This run uses the IHP SG13G2 PDK with a modified .lib file. The gates' delay, capacitance and power values were changed, so the results differ from those of the original IHP SG13G2. The other PDK files (.lef, .gds, wire RC) are unchanged.

## config.mk

```make
export PLATFORM = ihp-sg13g2
export DESIGN_NAME = tikhonov_bin_scheduler
export DESIGN_NICKNAME = d
export VERILOG_FILES = /design/src/rtl/tikhonov_pkg.sv /design/src/rtl/tik_wdog_cnt.sv /design/src/rtl/tikhonov_bin_scheduler.sv
export SDC_FILE = /design/constraint.sdc
export NUM_CORES = 1
export LEC_CHECK = 0
export BUFFER_PORTS_ARGS = -buffer_cell sg13g2_buf_2
export CAP_MARGIN = 20
export CORE_MARGIN = 20
export CORE_UTILIZATION = 50
export DETAILED_ROUTE_END_ITERATION = 10
export LIB_FILES = /design/modified/sg13g2_stdcell_typ_1p20V_25C.lib
export PLACE_DENSITY_LB_ADDON = 0.12
export SETUP_SLACK_MARGIN = 0.1
export SYNTH_ARGS = -nofsm -noshare
export SYNTH_HDL_FRONTEND = slang
export SYNTH_SLANG_ARGS = --single-unit
```

## constraint.sdc

```tcl
create_clock -name clk -period 1.6 [get_ports clk]
set_clock_uncertainty 0.05 [all_clocks]
set_input_delay 0.4 -clock clk [delete_from_list [all_inputs] [get_ports clk]]
set_output_delay 0.4 -clock clk [all_outputs]
set_load 0.1 [all_outputs]
```

## src/rtl/tikhonov_pkg.sv

```systemverilog
// Shared constants for the Tikhonov pseudo-inverse datapath.
// Holds the scheduler state encoding, the per-bin matrix stride and the
// address/bin widths that the scheduler and the inverse engine agree on.
package tikhonov_pkg;

  localparam int TIK_FREQ_NUM       = 257;
  localparam int TIK_MIC_NUM        = 8;
  localparam int TIK_SOR_NUM        = 2;
  localparam int PER_FREQ           = TIK_MIC_NUM * TIK_SOR_NUM;   // words per bin
  localparam int TOTAL_NUM          = TIK_FREQ_NUM * PER_FREQ;     // words per frame
  localparam int TIK_ADDR_WIDTH     = 13;
  localparam int TIK_BIN_WIDTH      = 9;
  localparam int TIK_TIMEOUT_CYCLES = 1024;

  typedef enum logic [2:0] {
    S_IDLE  = 3'd0,
    S_ISSUE = 3'd1,
    S_WAIT  = 3'd2,
    S_NEXT  = 3'd3,
    S_FIN   = 3'd4,
    S_ERR   = 3'd5
  } sched_state_e;

endpackage

```

## src/rtl/tik_wdog_cnt.sv

```systemverilog
// Per-bin watchdog counter for the bin scheduler.
// Ports:
//   clk, rst  : clock, asynchronous active-high reset
//   load_i    : clear the count (engine start issued)
//   run_i     : count one cycle (waiting on the engine)
//   expire_o  : high in the LIMIT-th consecutive run cycle
module tik_wdog_cnt #(
  parameter int LIMIT = 1024
) (
  input  logic clk,
  input  logic rst,
  input  logic load_i,
  input  logic run_i,
  output logic expire_o
);

  localparam int CW = $clog2(LIMIT + 1);

  logic [CW-1:0] cnt_q, cnt_d;

  assign expire_o = run_i && (cnt_q == CW'(LIMIT - 1));

  always_comb begin
    cnt_d = cnt_q;
    if (load_i)                 cnt_d = '0;
    else if (run_i && !expire_o) cnt_d = cnt_q + CW'(1);
  end

  always_ff @(posedge clk or posedge rst) begin
    if (rst) cnt_q <= '0;
    else     cnt_q <= cnt_d;
  end

endmodule

```

## src/rtl/tikhonov_bin_scheduler.sv

```systemverilog
// Walks the single Tikhonov inverse engine over every frequency bin of a frame.
// Each bin: one eng_start pulse with that bin's A/W base addresses, then wait
// for eng_done. done pulses once after the last bin.
// Optional feature macro: TIK_SCHED_WDOG_EN (per-bin watchdog, ERR state, sticky error).
// Ports:
//   clk, rst                 : clock, asynchronous active-high reset
//   start, abort             : frame start request / synchronous frame abort
//   eng_done                 : completion pulse from the engine
//   eng_start                : start pulse to the engine
//   eng_rd_base, eng_wr_base : A read / W write base for the current bin
//   bin_idx                  : current bin
//   busy, done, error        : status
module tikhonov_bin_scheduler
  import tikhonov_pkg::*;
#(
  parameter int FREQ_NUM   = TIK_FREQ_NUM,
  parameter int MIC_NUM    = TIK_MIC_NUM,
  parameter int SOR_NUM    = TIK_SOR_NUM,
  parameter int ADDR_WIDTH = TIK_ADDR_WIDTH,
  parameter int BIN_WIDTH  = TIK_BIN_WIDTH
`ifdef TIK_SCHED_WDOG_EN
  , parameter int TIMEOUT_CYCLES = TIK_TIMEOUT_CYCLES
`endif
) (
  input  logic                  clk,
  input  logic                  rst,
  input  logic                  start,
  input  logic                  abort,
  input  logic                  eng_done,
  output logic                  eng_start,
  output logic [ADDR_WIDTH-1:0] eng_rd_base,
  output logic [ADDR_WIDTH-1:0] eng_wr_base,
  output logic [BIN_WIDTH-1:0]  bin_idx,
  output logic                  busy,
  output logic                  done,
  output logic                  error
);

  // Bases advance by a constant stride per bin instead of bin*stride.
  localparam logic [ADDR_WIDTH-1:0] STRIDE   = ADDR_WIDTH'(MIC_NUM * SOR_NUM);
  localparam logic [BIN_WIDTH-1:0]  LAST_BIN = BIN_WIDTH'(FREQ_NUM - 1);

  sched_state_e          state_q, state_d;
  logic [BIN_WIDTH-1:0]  bin_q, bin_d;
  logic [ADDR_WIDTH-1:0] rd_q, rd_d;
  logic [ADDR_WIDTH-1:0] wr_q, wr_d;

`ifdef TIK_SCHED_WDOG_EN
  logic error_q, error_d;
  logic wdog_expire;

  tik_wdog_cnt #(.LIMIT(TIMEOUT_CYCLES)) u_wdog (
    .clk      (clk),
    .rst      (rst),
    .load_i   (state_q == S_ISSUE),
    .run_i    (state_q == S_WAIT),
    .expire_o (wdog_expire)
  );
`endif

  always_comb begin
    state_d = state_q;
    bin_d   = bin_q;
    rd_d    = rd_q;
    wr_d    = wr_q;
`ifdef TIK_SCHED_WDOG_EN
    error_d = error_q;
`endif
    // Abort outranks everything else; counters stay put until the next start.
    if (abort && state_q != S_IDLE) begin
      state_d = S_IDLE;
    end else begin
      case (state_q)
        S_IDLE: if (start) begin
          state_d = S_ISSUE;
          bin_d   = '0;
          rd_d    = '0;
          wr_d    = '0;
`ifdef TIK_SCHED_WDOG_EN
          error_d = 1'b0;
`endif
        end
        S_ISSUE: state_d = S_WAIT;
        S_WAIT: begin
          if (eng_done) state_d = S_NEXT;
`ifdef TIK_SCHED_WDOG_EN
          else if (wdog_expire) begin
            state_d = S_ERR;
            error_d = 1'b1;
          end
`endif
        end
        S_NEXT: begin
          if (bin_q == LAST_BIN) begin
            state_d = S_FIN;
          end else begin
            state_d = S_ISSUE;
            bin_d   = bin_q + BIN_WIDTH'(1);
            rd_d    = rd_q + STRIDE;
            wr_d    = wr_q + STRIDE;
          end
        end
        S_FIN: state_d = S_IDLE;
`ifdef TIK_SCHED_WDOG_EN
        S_ERR: if (start) begin
          state_d = S_ISSUE;
          bin_d   = '0;
          rd_d    = '0;
          wr_d    = '0;
          error_d = 1'b0;
        end
`endif
        default: state_d = S_IDLE;
      endcase
    end
  end

  always_ff @(posedge clk or posedge rst) begin
    if (rst) begin
      state_q <= S_IDLE;
      bin_q   <= '0;
      rd_q    <= '0;
      wr_q    <= '0;
`ifdef TIK_SCHED_WDOG_EN
      error_q <= 1'b0;
`endif
    end else begin
      state_q <= state_d;
      bin_q   <= bin_d;
      rd_q    <= rd_d;
      wr_q    <= wr_d;
`ifdef TIK_SCHED_WDOG_EN
      error_q <= error_d;
`endif
    end
  end

  // Moore outputs: all decode from registered state, so reset zeroes them at once.
  assign eng_start   = (state_q == S_ISSUE);
  assign done        = (state_q == S_FIN);
  assign busy        = (state_q != S_IDLE) && (state_q != S_ERR);
  assign bin_idx     = bin_q;
  assign eng_rd_base = rd_q;
  assign eng_wr_base = wr_q;
`ifdef TIK_SCHED_WDOG_EN
  assign error       = error_q;
`else
  assign error       = 1'b0;
`endif

endmodule

```

## ihp-sg13g2_excerpts/config.mk

```make
# Some lines of ihp-sg13g2/config.mk
# The design's config.mk overrides what is set with ?=.
export DONT_USE_CELLS += \
sg13g2_lgcp_1 \
sg13g2_sighold \
sg13g2_slgcp_1 \
sg13g2_dfrbp_2
export CORE_MARGIN ?= 17.5
export PLACE_DENSITY ?= 0.65
export MIN_ROUTING_LAYER    ?= Metal2
export MAX_ROUTING_LAYER    ?= Metal5
```

## ihp-sg13g2_excerpts/tech.lef

```lef
# Some lines of ihp-sg13g2/lef/sg13g2_tech.lef
LAYER Metal2
  TYPE ROUTING ;
  DIRECTION VERTICAL ;
  PITCH 0.48 ;
  WIDTH 0.20 ;
END Metal2
LAYER Metal3
  TYPE ROUTING ;
  DIRECTION HORIZONTAL ;
  PITCH 0.42 ;
  WIDTH 0.20 ;
END Metal3
LAYER Metal4
  TYPE ROUTING ;
  DIRECTION VERTICAL ;
  PITCH 0.48 ;
  WIDTH 0.20 ;
END Metal4
LAYER Metal5
  TYPE ROUTING ;
  DIRECTION HORIZONTAL ;
  PITCH 0.42 ;
  WIDTH 0.20 ;
END Metal5
# Some lines of ihp-sg13g2/lef/sg13g2_stdcell.lef
SITE CoreSite
  CLASS CORE ;
  SIZE 0.48 BY 3.78 ;
END CoreSite
```

## ihp-sg13g2_excerpts/setRC.tcl

```tcl
# Some lines of ihp-sg13g2/setRC.tcl
# Resistance in kohm and capacitance in pF, per um of wire. Final timing uses extracted values instead.
set_layer_rc -layer Metal2 -resistance 2.53519E-03 -capacitance 1.69121E-04
set_layer_rc -layer Metal3 -resistance 1.54329E-03 -capacitance 1.82832E-04
set_layer_rc -layer Metal4 -resistance 6.31424E-04 -capacitance 1.66454E-04
set_layer_rc -layer Metal5 -resistance 6.84051E-04 -capacitance 8.57431E-05
set_wire_rc -signal -resistance 2.07259E-03 -capacitance 1.73072E-04
set_wire_rc -clock -resistance 2.48603E-03 -capacitance 1.44812E-04
```

## ihp-sg13g2_excerpts/modified/cells.lib

```liberty
/* modified .lib (not the original values) */
/* An excerpt, not the whole library; the values are the modified ones that the flow read. It holds,
   for a selection of cell families, the type with the most instances after synthesis (run 1). Some
   cells of the worst setup path after synthesis (run 1) are included. Delay tables are given for
   some arcs of that path, cut to the rows and columns near its slews and loads. Further tables are
   examples, with their first few index points only. Everything else is left out. */
/* /design/modified/sg13g2_stdcell_typ_1p20V_25C.lib (modified) */
library (sg13g2_stdcell_typ_1p20V_25C) {
  delay_model : table_lookup;
  capacitive_load_unit (1,pf);
  leakage_power_unit : "1pW";
  time_unit : "1ns";
  voltage_unit : "1V";
  nom_voltage : 1.2;
  power_lut_template (POWER_7x7ds1) {
    variable_1 : input_transition_time;
    variable_2 : total_output_net_capacitance;
  }
  lu_table_template (TIMING_DELAY_7x7ds1) {
    variable_1 : input_net_transition;
    variable_2 : total_output_net_capacitance;
  }
  power_lut_template (passive_POWER_7x1ds1) {
    variable_1 : input_transition_time;
  }
  cell (sg13g2_a21oi_1) {
    area : 9.072;
    cell_leakage_power : 193.466;
    pin (Y) {
      direction : "output";
      function : "!((A1*A2)+B1)";
      max_capacitance : 0.3;
      timing () {
        related_pin : "A1";
        timing_sense : negative_unate;
        timing_type : combinational;
        cell_rise (TIMING_DELAY_7x7ds1) {
          index_1 ("0.0186, 0.0966");
          index_2 ("0.001, 0.0234, 0.039");
          values ( \
            "0.0666125, 0.253758, 0.381605", \
            "0.10316, 0.29985, 0.428299" \
          );
        }
      }
    }
    pin (A1) {
      direction : "input";
      capacitance : 0.00304406;
    }
    pin (A2) {
      direction : "input";
      capacitance : 0.00307998;
    }
    pin (B1) {
      direction : "input";
      capacitance : 0.00290707;
    }
  }
  cell (sg13g2_and2_1) {
    area : 9.072;
    cell_leakage_power : 123.849;
    pin (X) {
      direction : "output";
      function : "(A*B)";
      max_capacitance : 0.3;
      timing () {
        related_pin : "A";
        timing_sense : positive_unate;
        timing_type : combinational;
        cell_rise (TIMING_DELAY_7x7ds1) {
          index_1 ("0.0186, 0.0966");
          index_2 ("0.001, 0.0234");
          values ( \
            "0.0689494, 0.140485", \
            "0.102427, 0.174975" \
          );
        }
      }
    }
    pin (A) {
      direction : "input";
      capacitance : 0.00287309;
    }
    pin (B) {
      direction : "input";
      capacitance : 0.00286582;
    }
  }
  cell (sg13g2_buf_1) {
    area : 7.2576;
    cell_leakage_power : 142.309;
    pin (X) {
      direction : "output";
      function : "A";
      max_capacitance : 0.3;
    }
    pin (A) {
      direction : "input";
      capacitance : 0.00194652;
    }
  }
  cell (sg13g2_buf_2) {
    area : 9.072;
    pin (X) {
      direction : "output";
      function : "A";
      max_capacitance : 0.6;
      timing () {
        related_pin : "A";
        timing_sense : positive_unate;
        timing_type : combinational;
        cell_fall (TIMING_DELAY_7x7ds1) {
          index_1 ("0.0186, 0.0966, 0.174");
          index_2 ("0.001, 0.0468");
          values ( \
            "0.0506696, 0.101731", \
            "0.0807828, 0.132924", \
            "0.100581, 0.154303" \
          );
        }
      }
    }
    pin (A) {
      direction : "input";
      capacitance : 0.00225256;
    }
  }
  cell (sg13g2_dfrbpq_1) {
    area : 48.9888;
    cell_leakage_power : 413.518;
    pin (Q) {
      direction : "output";
      function : "IQ";
      max_capacitance : 0.3;
      timing () {
        related_pin : "CLK";
        timing_sense : non_unate;
        timing_type : rising_edge;
        cell_fall (TIMING_DELAY_7x7ds1) {
          index_1 ("0.0186, 0.0966");
          index_2 ("0.001, 0.0234, 0.039");
          values ( \
            "0.143485, 0.19448, 0.22667", \
            "0.178461, 0.229573, 0.261891" \
          );
        }
      }
    }
    pin (CLK) {
      direction : "input";
      capacitance : 0.00293586;
      internal_power () {
        rise_power (passive_POWER_7x1ds1) {
          index_1 ("0.0186, 0.0966, 0.174");
          values ( \
            "0.0149132, 0.0143917, 0.0144273" \
          );
        }
      }
    }
    pin (D) {
      direction : "input";
      capacitance : 0.0015048;
    }
    pin (RESET_B) {
      direction : "input";
      capacitance : 0.00539186;
    }
    ff (IQ,IQN) {
      clear : "RESET_B'";
      clocked_on : "CLK";
      next_state : "D";
    }
  }
  cell (sg13g2_inv_1) {
    area : 5.4432;
    cell_leakage_power : 102.065;
    pin (Y) {
      direction : "output";
      function : "!(A)";
      max_capacitance : 0.3;
      timing () {
        related_pin : "A";
        timing_sense : negative_unate;
        timing_type : combinational;
        cell_rise (TIMING_DELAY_7x7ds1) {
          index_1 ("0.0186, 0.0966");
          index_2 ("0.001, 0.0234");
          values ( \
            "0.020976, 0.0865948", \
            "0.0406301, 0.129927" \
          );
        }
      }
    }
    pin (A) {
      direction : "input";
      capacitance : 0.00283878;
    }
  }
  cell (sg13g2_mux2_1) {
    area : 18.144;
    cell_leakage_power : 401.533;
    pin (X) {
      direction : "output";
      function : "(!S*A0)+(S*A1)";
      max_capacitance : 0.3;
      timing () {
        related_pin : "A0";
        timing_sense : positive_unate;
        timing_type : combinational;
        cell_rise (TIMING_DELAY_7x7ds1) {
          index_1 ("0.0186, 0.0966, 0.174");
          index_2 ("0.001, 0.0234");
          values ( \
            "0.0940926, 0.1782", \
            "0.136389, 0.220893", \
            "0.165171, 0.250739" \
          );
        }
      }
    }
    pin (A0) {
      direction : "input";
      capacitance : 0.00342008;
    }
    pin (A1) {
      direction : "input";
      capacitance : 0.00354807;
    }
    pin (S) {
      direction : "input";
      capacitance : 0.00621188;
    }
  }
  cell (sg13g2_nand2_1) {
    area : 7.2576;
    cell_leakage_power : 74.746;
    pin (Y) {
      direction : "output";
      function : "!(A*B)";
      max_capacitance : 0.3;
      timing () {
        related_pin : "A";
        timing_sense : negative_unate;
        timing_type : combinational;
        cell_rise (TIMING_DELAY_7x7ds1) {
          index_1 ("0.0186, 0.0966, 0.174");
          index_2 ("0.001, 0.0234, 0.039");
          values ( \
            "0.0188559, 0.072094, 0.10798", \
            "0.0362756, 0.107496, 0.144662", \
            "0.0449688, 0.135546, 0.17715" \
          );
        }
      }
      internal_power () {
        related_pin : "B";
        rise_power (POWER_7x7ds1) {
          index_1 ("0.0186, 0.0966");
          index_2 ("0.001, 0.0234, 0.039");
          values ( \
            "0.00224424, 0.00241398, 0.00238558", \
            "0.00206872, 0.00225736, 0.00226334" \
          );
        }
      }
    }
    pin (A) {
      direction : "input";
      capacitance : 0.00285707;
    }
    pin (B) {
      direction : "input";
      capacitance : 0.00294834;
    }
  }
  cell (sg13g2_nor2_1) {
    area : 7.2576;
    cell_leakage_power : 137.653;
    pin (Y) {
      direction : "output";
      function : "!(A+B)";
      max_capacitance : 0.3;
    }
    pin (A) {
      direction : "input";
      capacitance : 0.00370963;
    }
    pin (B) {
      direction : "input";
      capacitance : 0.00356125;
    }
  }
  cell (sg13g2_nor3_1) {
    area : 9.072;
    pin (Y) {
      direction : "output";
      function : "!(A+B+C)";
      max_capacitance : 0.3;
      timing () {
        related_pin : "A";
        timing_sense : negative_unate;
        timing_type : combinational;
        cell_rise (TIMING_DELAY_7x7ds1) {
          index_1 ("0.0186, 0.0966");
          index_2 ("0.0648, 0.108");
          values ( \
            "0.790536, 1.25844", \
            "0.826, 1.29462" \
          );
        }
      }
    }
    pin (A) {
      direction : "input";
      capacitance : 0.0036734;
    }
    pin (B) {
      direction : "input";
      capacitance : 0.00368716;
    }
    pin (C) {
      direction : "input";
      capacitance : 0.00353649;
    }
  }
  cell (sg13g2_o21ai_1) {
    area : 9.072;
    cell_leakage_power : 136.771;
    pin (Y) {
      direction : "output";
      function : "!((A1+A2)*B1)";
      max_capacitance : 0.3;
      timing () {
        related_pin : "A1";
        timing_sense : negative_unate;
        timing_type : combinational;
        cell_rise (TIMING_DELAY_7x7ds1) {
          index_1 ("0.0186, 0.0966");
          index_2 ("0.001, 0.0234");
          values ( \
            "0.0655047, 0.219154", \
            "0.0934413, 0.250911" \
          );
        }
      }
      internal_power () {
        related_pin : "B1";
        rise_power (POWER_7x7ds1) {
          index_1 ("0.0186, 0.0966");
          index_2 ("0.001, 0.0234, 0.039");
          values ( \
            "0.00245112, 0.00319442, 0.00318338", \
            "0.00222914, 0.00285281, 0.00290921" \
          );
        }
      }
    }
    pin (A1) {
      direction : "input";
      capacitance : 0.00370871;
    }
    pin (A2) {
      direction : "input";
      capacitance : 0.00367466;
    }
    pin (B1) {
      direction : "input";
      capacitance : 0.00353059;
    }
  }
  cell (sg13g2_or3_1) {
    area : 12.7008;
    cell_leakage_power : 118.265;
    pin (X) {
      direction : "output";
      function : "(A+B+C)";
      max_capacitance : 0.3;
      timing () {
        related_pin : "A";
        timing_sense : positive_unate;
        timing_type : combinational;
        cell_rise (TIMING_DELAY_7x7ds1) {
          index_1 ("0.0186, 0.0966, 0.174");
          index_2 ("0.001, 0.0234, 0.039");
          values ( \
            "0.0813411, 0.166568, 0.221643", \
            "0.132857, 0.218581, 0.273605", \
            "0.167881, 0.254981, 0.309957" \
          );
        }
      }
    }
    pin (A) {
      direction : "input";
      capacitance : 0.00212727;
    }
    pin (B) {
      direction : "input";
      capacitance : 0.00207266;
    }
    pin (C) {
      direction : "input";
      capacitance : 0.00197053;
    }
  }
  cell (sg13g2_tielo) {
    area : 7.2576;
    cell_leakage_power : 49.7493;
    pin (L_LO) {
      direction : "output";
      function : "0";
    }
  }
  cell (sg13g2_xnor2_1) {
    area : 14.5152;
    cell_leakage_power : 276.569;
    pin (Y) {
      direction : "output";
      function : "!(A^B)";
      max_capacitance : 0.3;
      timing () {
        related_pin : "A";
        timing_sense : non_unate;
        timing_type : combinational;
        cell_rise (TIMING_DELAY_7x7ds1) {
          index_1 ("0.0186, 0.0966, 0.174");
          index_2 ("0.001, 0.0234, 0.039");
          values ( \
            "0.0456927, 0.156589, 0.232131", \
            "0.0688278, 0.18361, 0.259458", \
            "0.0831996, 0.206948, 0.283452" \
          );
        }
      }
    }
    pin (A) {
      direction : "input";
      capacitance : 0.00668993;
    }
    pin (B) {
      direction : "input";
      capacitance : 0.00605509;
    }
  }
}
```

(results with the modified .lib)
Word-level counts from Yosys, hierarchy flattened --
Cells that the tools add are included.
Storage, ports and cells: output and inout port bits 39, memory bits (writable) 0, register bits after elaboration 38, memory bits (read-only) 0, bits of input ports 5, logic and storage cells 38, latch bits 0, memories kept 0
Cells by class: reduce and logical (&&, ||, !) cells 7, eq/ne operators 10, bitwise logic cells 1, add/subtract/negate cells 3, div/mod/pow operators 0, $mul 0, mux-type cells 13, $lt $le $gt $ge 0, shifts and indexed selects 0
Operators by type and width (count):
- one-hot mux 13 bit (2 select lines) | 2
- 2-to-1 mux 13 bit | 3
- adder 13 x 5 -> 13 bit (second input constant) | 2
- 2-to-1 mux 9 bit | 2
- one-hot mux 9 bit (2 select lines) | 1
- 2-to-1 mux 3 bit | 4
- one-hot mux 3 bit (4 select lines) | 1
- adder 9 x 1 -> 9 bit (second input constant) | 1
- equality test 9 bit (second input constant) | 1
- != test 3 bit (second input constant) | 3
- equality test 3 x 2 -> 1 bit (second input constant) | 2
- != test 2 bit (second input constant) | 2
- AND reduction 4 bit | 1
- equality test 3 x 1 -> 1 bit (second input constant) | 1
- equality test 3 bit (second input constant) | 1
- zero test 3 bit | 1
- nonzero test 3 bit | 1
- logical AND 1 bit | 2
- AND reduction 2 bit | 1
- nonzero test 2 bit | 1
- NOT 1 bit | 1

Longest topological paths before layout --
Gate-level depths: netlist (run 1).
depth in word-level cells 4, depth in mapped cells 8, depth with buffers taken out 5

Worst setup path after synthesis (run 1) --
Ideal clock, no wire load.
path type register to output, from register state_q[2], to output eng_start, arrival 1.418 ns, path slack -0.268 ns, required time 1.150 ns, stages on the path, launching flop included 3, path through dfrbpq_1 buf_2 nor3_1
On the way: cells in the longest elaborated chain, start to end 1
Ends and longest elaborated chain:
- from (decl) | RTL line tikhonov_bin_scheduler.sv:43 | sched_state_e state_q, state_d;
- from (signal assigned) | RTL line tikhonov_bin_scheduler.sv:128 | state_q <= state_d;
- equality test 3 x 1 -> 1 bit | RTL line tikhonov_bin_scheduler.sv:139 | assign eng_start = (state_q == S_ISSUE);
- to (decl) | RTL line tikhonov_bin_scheduler.sv:30 | output logic eng_start,
Every way passes these cells.

Worst setup path in the final report (run 1) --
from register bin_q[0], in the netlist bin_idx[0], to register wr_q[6], in the netlist eng_wr_base[6]
On the way: cells in the longest elaborated chain, start to end 3
Ends and longest elaborated chain:
- from (decl) | RTL line tikhonov_bin_scheduler.sv:44 | logic [BIN_WIDTH-1:0] bin_q, bin_d;
- from (signal assigned) | RTL line tikhonov_bin_scheduler.sv:129 | bin_q <= bin_d;
- equality test 9 bit | RTL line tikhonov_bin_scheduler.sv:94 | if (bin_q == LAST_BIN) begin
- != test 2 bit (no line)
- AND reduction 4 bit (no line)
- to (signal assigned) | RTL line tikhonov_bin_scheduler.sv:131 | wr_q <= wr_d;
- to (decl) | RTL line tikhonov_bin_scheduler.sv:46 | logic [ADDR_WIDTH-1:0] wr_q, wr_d;
Every way passes these cells. A chain may end at the register's enable or synchronous reset.

Use of the excerpt's cells after synthesis (run 1) --
Cells by type:
- dfrbpq_1 | count 30, area 1469.7 um^2
- nand2_1 | count 19, area 137.9 um^2
- nor2_1 | count 19, area 137.9 um^2
- o21ai_1 | count 16, area 145.2 um^2
- inv_1 | count 13, area 70.8 um^2
- a21oi_1 | count 12, area 108.9 um^2
- buf_1 | count 12, area 87.1 um^2
- xnor2_1 | count 9, area 130.6 um^2
- and2_1 | count 8, area 72.6 um^2
- or3_1 | count 7, area 88.9 um^2
- nor3_1 | count 6, area 54.4 um^2
- buf_2 | count 2, area 18.1 um^2
- mux2_1 | count 1, area 18.1 um^2
- tielo | count 1, area 7.3 um^2
- other types (18) | count 43, area 522.5 um^2
- all cells | count 198, area 3069.9 um^2

Worst setup path after synthesis (run 1), arc by arc --
Ideal clock, no wire load.
Launch: path type register to output, launch clock arrival 0.0000 ns
Arc by arc:
- dfrbpq_1 | arc CLK -> Q, edges rise -> fall, input slew 0.0000 ns, fanout 2, load 0.0057 pF, cell delay 0.1458 ns
- buf_2 | arc A -> X, edges fall -> fall, input slew 0.0260 ns, fanout 10, load 0.0306 pF, cell delay 0.0866 ns
- nor3_1 | arc A -> Y, edges fall -> rise, input slew 0.0488 ns, fanout 1, load 0.1000 pF, cell delay 1.1857 ns
At the end point: arrival 1.4182 ns, required time 1.1500 ns, path slack -0.2682 ns

(results with the modified .lib)
==> impl_metrics.tcl, run 1 <==
set metrics [dict create \
    status "finished, final reports clean" \
    grt_pass1_vias 1486 \
    ys_types 32 \
    synth_xor_area_share_pct 4.73 \
    clk_pin_slew_worst_paths_ns 0.03 \
    htreeDepth 3 \
    synth.yosys.seq_area_share_pct 47.9 \
    synth.area.mux_share_pct 0.591 \
    wl_per_cell_microns 23.2 \
    period_share_pct 89.9 \
    tritoncts "built" \
    place_congestion 0.509 \
    critical_path_arrival_ns 1.43 \
    synth_cells 198 \
    finalWirelength_mm 6.11 \
    maxCapViolCount 0 \
    grt_use_total_pct 5.99 \
    overflow 0 \
    vias 1513 \
    cpMaxStageDelayCell "or3_1" \
    cp-start-kind "flop" \
    power.static_leakage_nw 143 \
    final-setup-viol-count 0 \
    vias_per_cell 5.75 \
    max_freq_mhz 696 \
    nNetsFinal 263 \
    synth_top_cell_area_share_pct 47.9 \
    dp_slack_ns -0.0173 \
    synthFlopType "dfrbpq_1" \
    chipWidth_microns 118 \
    worst_pin_slew_ns 0.234 \
    synth.most_common_cell "dfrbpq_1" \
    syn_area_per_cell_sq_um 15.5 \
    cellPowerDensity_mw_per_mm2 809 \
    drv_slew 0 \
    grt_pass1_wl_mm 9.50 \
    cpPeakStageDelay_ns 0.25 \
    grt_max_degree 9 \
    drive_above_1_share_pct 28.1 \
    relSlewSlack_pct 90.7 \
    pin_count 44 \
    cts_buffers 9 \
    required_ns 1.59 \
    numPortBuffers 34 \
    n_tap_cell 0 \
    path_class "flop to flop" \
    drtIter0Drc 85 \
    rsz0062_at_grt "false" \
    area_growth_pct 20.3 \
    cpLargestDelayFamily "compound AO/OA/AOI/OAI gates" \
    worstPathCellList "or3_1, nor4_2, a21o_1, buf_2, buf_2, o21ai_1, a21oi_2" \
    final_cell_area_sq_mm 0.00369 \
    finalWorstSetupSlack_ns 0.162 \
    hold_viol 0 \
    syn-cell-area_sq_mm 0.00307 \
    cp_max_fo 7 \
    utilization_pct 62.8 \
    core_area_sq_mm 0.00588 \
    min-delay-path-class "flop to flop" \
    synth_seq_cells 30 \
    ir_drop_uv 9860 \
    dp_hpwl_mm 4.75 \
    clk-insertion-delay-late_ns 0.17 \
    yosys_warnings 1 \
    antenna_left 0 \
    antenna_cells 0 \
    cts_buffer_depth 2 \
    synth.area.top_cells "dfrbpq_1 48%, o21ai_1 4.7%, nand2_1 4.5%" \
    crit_path_end_kind "flop" \
    synth-simple-area-share_pct 26.7 \
    placed_area_sq_mm 0.00344 \
    first_pass_iters 4 \
    die_h_microns 118 \
    antenna_found_initial 0 \
    min_period_ns 1.44 \
    die_area_sq_mm 0.0140 \
    rows 20 \
    synth_comb_area_leader "simple AND/OR/NAND/NOR gates" \
    initial_core_util_pct 52.2 \
    synth_top_cell_by_area "dfrbpq_1" \
    synth.top_cells.by_count "30 x dfrbpq_1, 19 x nand2_1, 19 x nor2_1, 16 x o21ai_1, 13 x inv_1" \
    critical_path_buf_inv_count 2 \
    drv_fanout 0 \
    cts_num_sinks 30 \
    cpMostUsedCell "buf_2" \
    seqCellArea_sq_mm 0.00150 \
    drc 0 \
    fillers 328 \
    synth_compound_area_share_pct 12.1 \
    multi_input_area_sq_mm 0.00137 \
    finalPower_mw 2.99 \
    cts_root_buf "buf_4" \
]
## what timing repair did
| action | CTS | global route |
|---|---|---|
| pin swaps | 2 | 6 |
| gates cloned | 0 | 0 |
| setup endpoints to repair | 1 | 5 |
| resized for setup | 1 | 6 |
| setup buffers | 0 | 5 |
| hold buffers | 0 | 0 |
## per-layer routing
layer	wire, microns	track usage, %	vias up
Metal5	0	0	-
Metal4	123	0	0
Metal3	2460	8.57	26
Metal2	3540	16.4	684
Metal1	-	-	803
## per-stage QoR
stage               hold slack, ns  instances  setup TNS, ns
floorplan                    0.308        206              0
global placement             0.217        242              0
detailed placement           0.218        242        -0.0173
CTS                          0.226        258              0
global route                 0.252        263              0
finish                       0.223        263              0
## power by group
group	total (mW)	internal, mW	switching [mW]
Sequential	1.63	1.54	0.0875
Clock	0.505	0.309	0.196
Combinational	0.854	0.242	0.611
Total	2.99	2.09	0.895
## layout make-up
class	instances	share of cell area, %
Clock buffer	16	5.30
Inverter	13	1.92
Multi-Input combinational cell	137	37.2
Sequential cell	30	40.6
Tie cell	9	1.77
Timing Repair Buffer	58	13.2
## kinds of logic (layout without fill, tap and decap cells)
group	after synthesis	in the layout
xor gates and xnor gates	10	10
DFF	30	30
AOI/OAI and AO/OA	37	37
other	1	9
and+or+nand+nor	89	89
muxes	1	1
buffers and inverters	30	87
## placed cells by master, fill, tap and decap left out, drive strengths merged
cell	netlist	layout
nand3b	4	4
and2	8	8
o21ai	16	16
or4	2	2
inv	13	13
a21oi	15	15
buf	17	74
or2	2	2
xor2	1	1
and4	1	1
mux2	1	1
a21o	3	3
or3	7	7
xnor2	9	9
a221oi	1	1
nor2	20	20
nand2	19	19
tielo	1	9
nor3	6	6
nand4	3	3
nor4	4	4
a22oi	2	2
dfrbpq	30	30
nand2b	3	3
nor2b	2	2
nand3	8	8
## final timing paths
check,from,end,slack [ns],depth (start not counted)
min,eng_wr_base[12],eng_wr_base[12],0.22,1
min in group asynchronous,rst,eng_wr_base[11],0.50,2
max in group asynchronous,rst,bin_idx[6],0.74,3
min reg2reg,eng_wr_base[12],eng_wr_base[12],0.22,1
max reg2reg,bin_idx[0],eng_wr_base[6],0.16,7
max,bin_idx[0],eng_wr_base[6],0.16,7
## state kept, by name, indices dropped and copies added, names as in the netlist
register	flops
bin_idx	9
eng_rd_base	9
eng_wr_base	9
state_q	3
Power figures use the tool's default switching activity.
==> run 2: changes to the inputs <==
- CORE_MARGIN: 20 -> 24
- GPL_TIMING_DRIVEN: not set -> 0
(results with the modified .lib)
==> run 2 against run 1 <==
Effect of this change:
- die area rose by 14%
- non-clock buffer count rose by 16
- clock power barely moved
- cell area rose by 5.0%
- via count rose by 3.4%
- highest routed layer unchanged
- clock-buffer cell count did not move
- routed wire length rose by 1.8%
- total power rose by 3.0%
- global-route usage fell by 0.32 points
- critical path type is now primary input to flop
- register-to-register slack improved by 0.03 ns
- largest cell class unchanged
- largest power group unchanged
==> impl_metrics.tcl, run 2 (synthesis gave the netlist of run 1 again) <==
set metrics [dict create \
    finalPower_mw 3.08 \
    worst_pin_slew_ns 0.422 \
    worstPathCellList "buf_2, nor2b_2, a22oi_1, a21o_1, buf_2, buf_4, buf_4, buf_8, o21ai_1, a21oi_1" \
    grt_use_total_pct 5.68 \
    final-setup-viol-count 0 \
    cpPeakStageDelay_ns 0.19 \
    drive_above_1_share_pct 28.0 \
    power.static_leakage_nw 142 \
    drv_fanout 0 \
    vias 1564 \
    mostFrequentLayoutCell "buf_2" \
    place_congestion 0.523 \
    pin_count 44 \
    critical_path_buf_inv_count 5 \
    initial_core_util_pct 51.9 \
    rsz0062_at_grt "false" \
    grt_pass1_wl_mm 9.94 \
    holdBufCountCts 0 \
    crit_path_end_kind "flop" \
    status "finished, final reports clean" \
    required_ns 1.60 \
    critical_path_arrival_ns 1.43 \
    nNetsFinal 279 \
    min-delay-path-class "flop to flop" \
    cts_buffer_depth 2 \
    min_period_ns 1.43 \
    die_h_microns 126 \
    layout_common_cells "37 x buf_2, 36 x buf_1, 19 x nand2_1, 18 x nor2_1, 16 x o21ai_1" \
    antenna_cells 0 \
    drtIter0Drc 120 \
    chipWidth_microns 126 \
    maxCapViolCount 0 \
    cpLargestDelayFamily "compound AO/OA/AOI/OAI gates" \
    core_area_sq_mm 0.00591 \
    vias_per_cell 5.61 \
    rows 20 \
    period_share_pct 89.3 \
    die_area_sq_mm 0.0160 \
    area_growth_pct 26.3 \
    cp-start-kind "primary input" \
    relSlewSlack_pct 83.2 \
    drv_slew 0 \
    ir_drop_uv 8500 \
    rrSetupSlack_ns 0.19 \
    grt_pass1_vias 1573 \
    overflow 0 \
    tritoncts "built" \
    final_cell_area_sq_mm 0.00388 \
    antenna_found_initial 0 \
    drc 0 \
    fin_hold_ws_ns 0.223 \
    clk-insertion-delay-late_ns 0.17 \
    grt_max_degree 9 \
    clk_pin_slew_worst_paths_ns 0.03 \
    cpMaxStageDelayCell "a21o_1" \
    cts_num_sinks 30 \
    path_class "primary input to flop" \
    dp_hpwl_mm 4.72 \
    cp_max_fo 8 \
    antenna_left 0 \
    cts_buffers 9 \
    cellPowerDensity_mw_per_mm2 793 \
    htreeDepth 3 \
    placed_area_sq_mm 0.00354 \
    finalWirelength_mm 6.23 \
    hold_viol 0 \
    n_tap_cell 0 \
    wl_per_cell_microns 22.3 \
    first_pass_iters 4 \
    numPortBuffers 34 \
    cts_root_buf "buf_4" \
    max_freq_mhz 700 \
]
[run 2: cell count changes in the layout (fill, tap and decap cells not counted), moves of 2 or more]
cell / delta
buf_8: +3
buf_4: +3
buf_1: +10
dfrbpq_1: +2
dfrbpq_2: -2
[run 2: final cells by class]
type | instances | area (sq um)
fillers | 311 | 2040
flip-flops and latches | 30 | 1500
multi-input cells | 137 | 1370
repair buffers | 57 | 503
clock buffers | 16 | 196
plain buffers | 17 | 172
inverters | 13 | 70.8
tie cells | 9 | 65.3
[run 2: power by group]
group / switching [mW] / total [mW] / internal (mW)
registers: 0.0513 / 1.58 / 1.53
clock network: 0.196 / 0.505 / 0.309
logic: 0.667 / 0.986 / 0.319
[run 2: final timing paths]
| check | from | to | cells after the start |
|---|---|---|---|
| hold / removal | eng_wr_base[12] | eng_wr_base[12] | 1 |
| setup / recovery | start | eng_wr_base[11] | 10 |
| hold reg to reg | eng_wr_base[12] | eng_wr_base[12] | 1 |
| setup reg to reg | bin_idx[0] | eng_wr_base[11] | 9 |
| min in group asynchronous | rst | eng_wr_base[5] | 3 |
| max in group asynchronous | rst | bin_idx[6] | 4 |
[run 2: what timing repair did]
action | 4_1_cts | 5_1_grt
resized for setup | 6 | 3
pin swaps | 4 | 6
setup buffers | 4 | 10
setup endpoints to repair | 17 | 12
[run 2: metrics by stage]
stage | setup slack [ns] | util [%] | setup TNS (ns) | instances
final | 0.171 | 65.6 | 0 | 279
after global routing | 0.103 | 65.6 | 0 | 279
after CTS | 0.112 | 64.1 | 0 | 269
after detailed placement | -0.370 | 59.9 | -3.75 | 249
after global placement | -0.145 | 58.8 | -1.69 | 240
after floorplan | 0.0872 | - | 0 | 206
[run 2: worst register-to-register path, stage by stage (launching register included)]
cell	delay, ns
dfrbpq_2	0.18
or3_1	0.22
nor4_2	0.15
a21o_1	0.20
buf_2	0.07
buf_4	0.08
buf_4	0.08
buf_8	0.07
o21ai_1	0.06
a21oi_1	0.11
[run 2: metal layers]
layer | share of wire (%) | vias up | GRT usage [%] | routed length (microns)
Metal5 | 0 | - | 0 | 0
Metal2 | 50 | 688 | 13.8 | 3080
Metal1 | - | 833 | - | -
Metal4 | 3.1 | 0 | 0 | 192
Metal3 | 47 | 43 | 9.42 | 2950
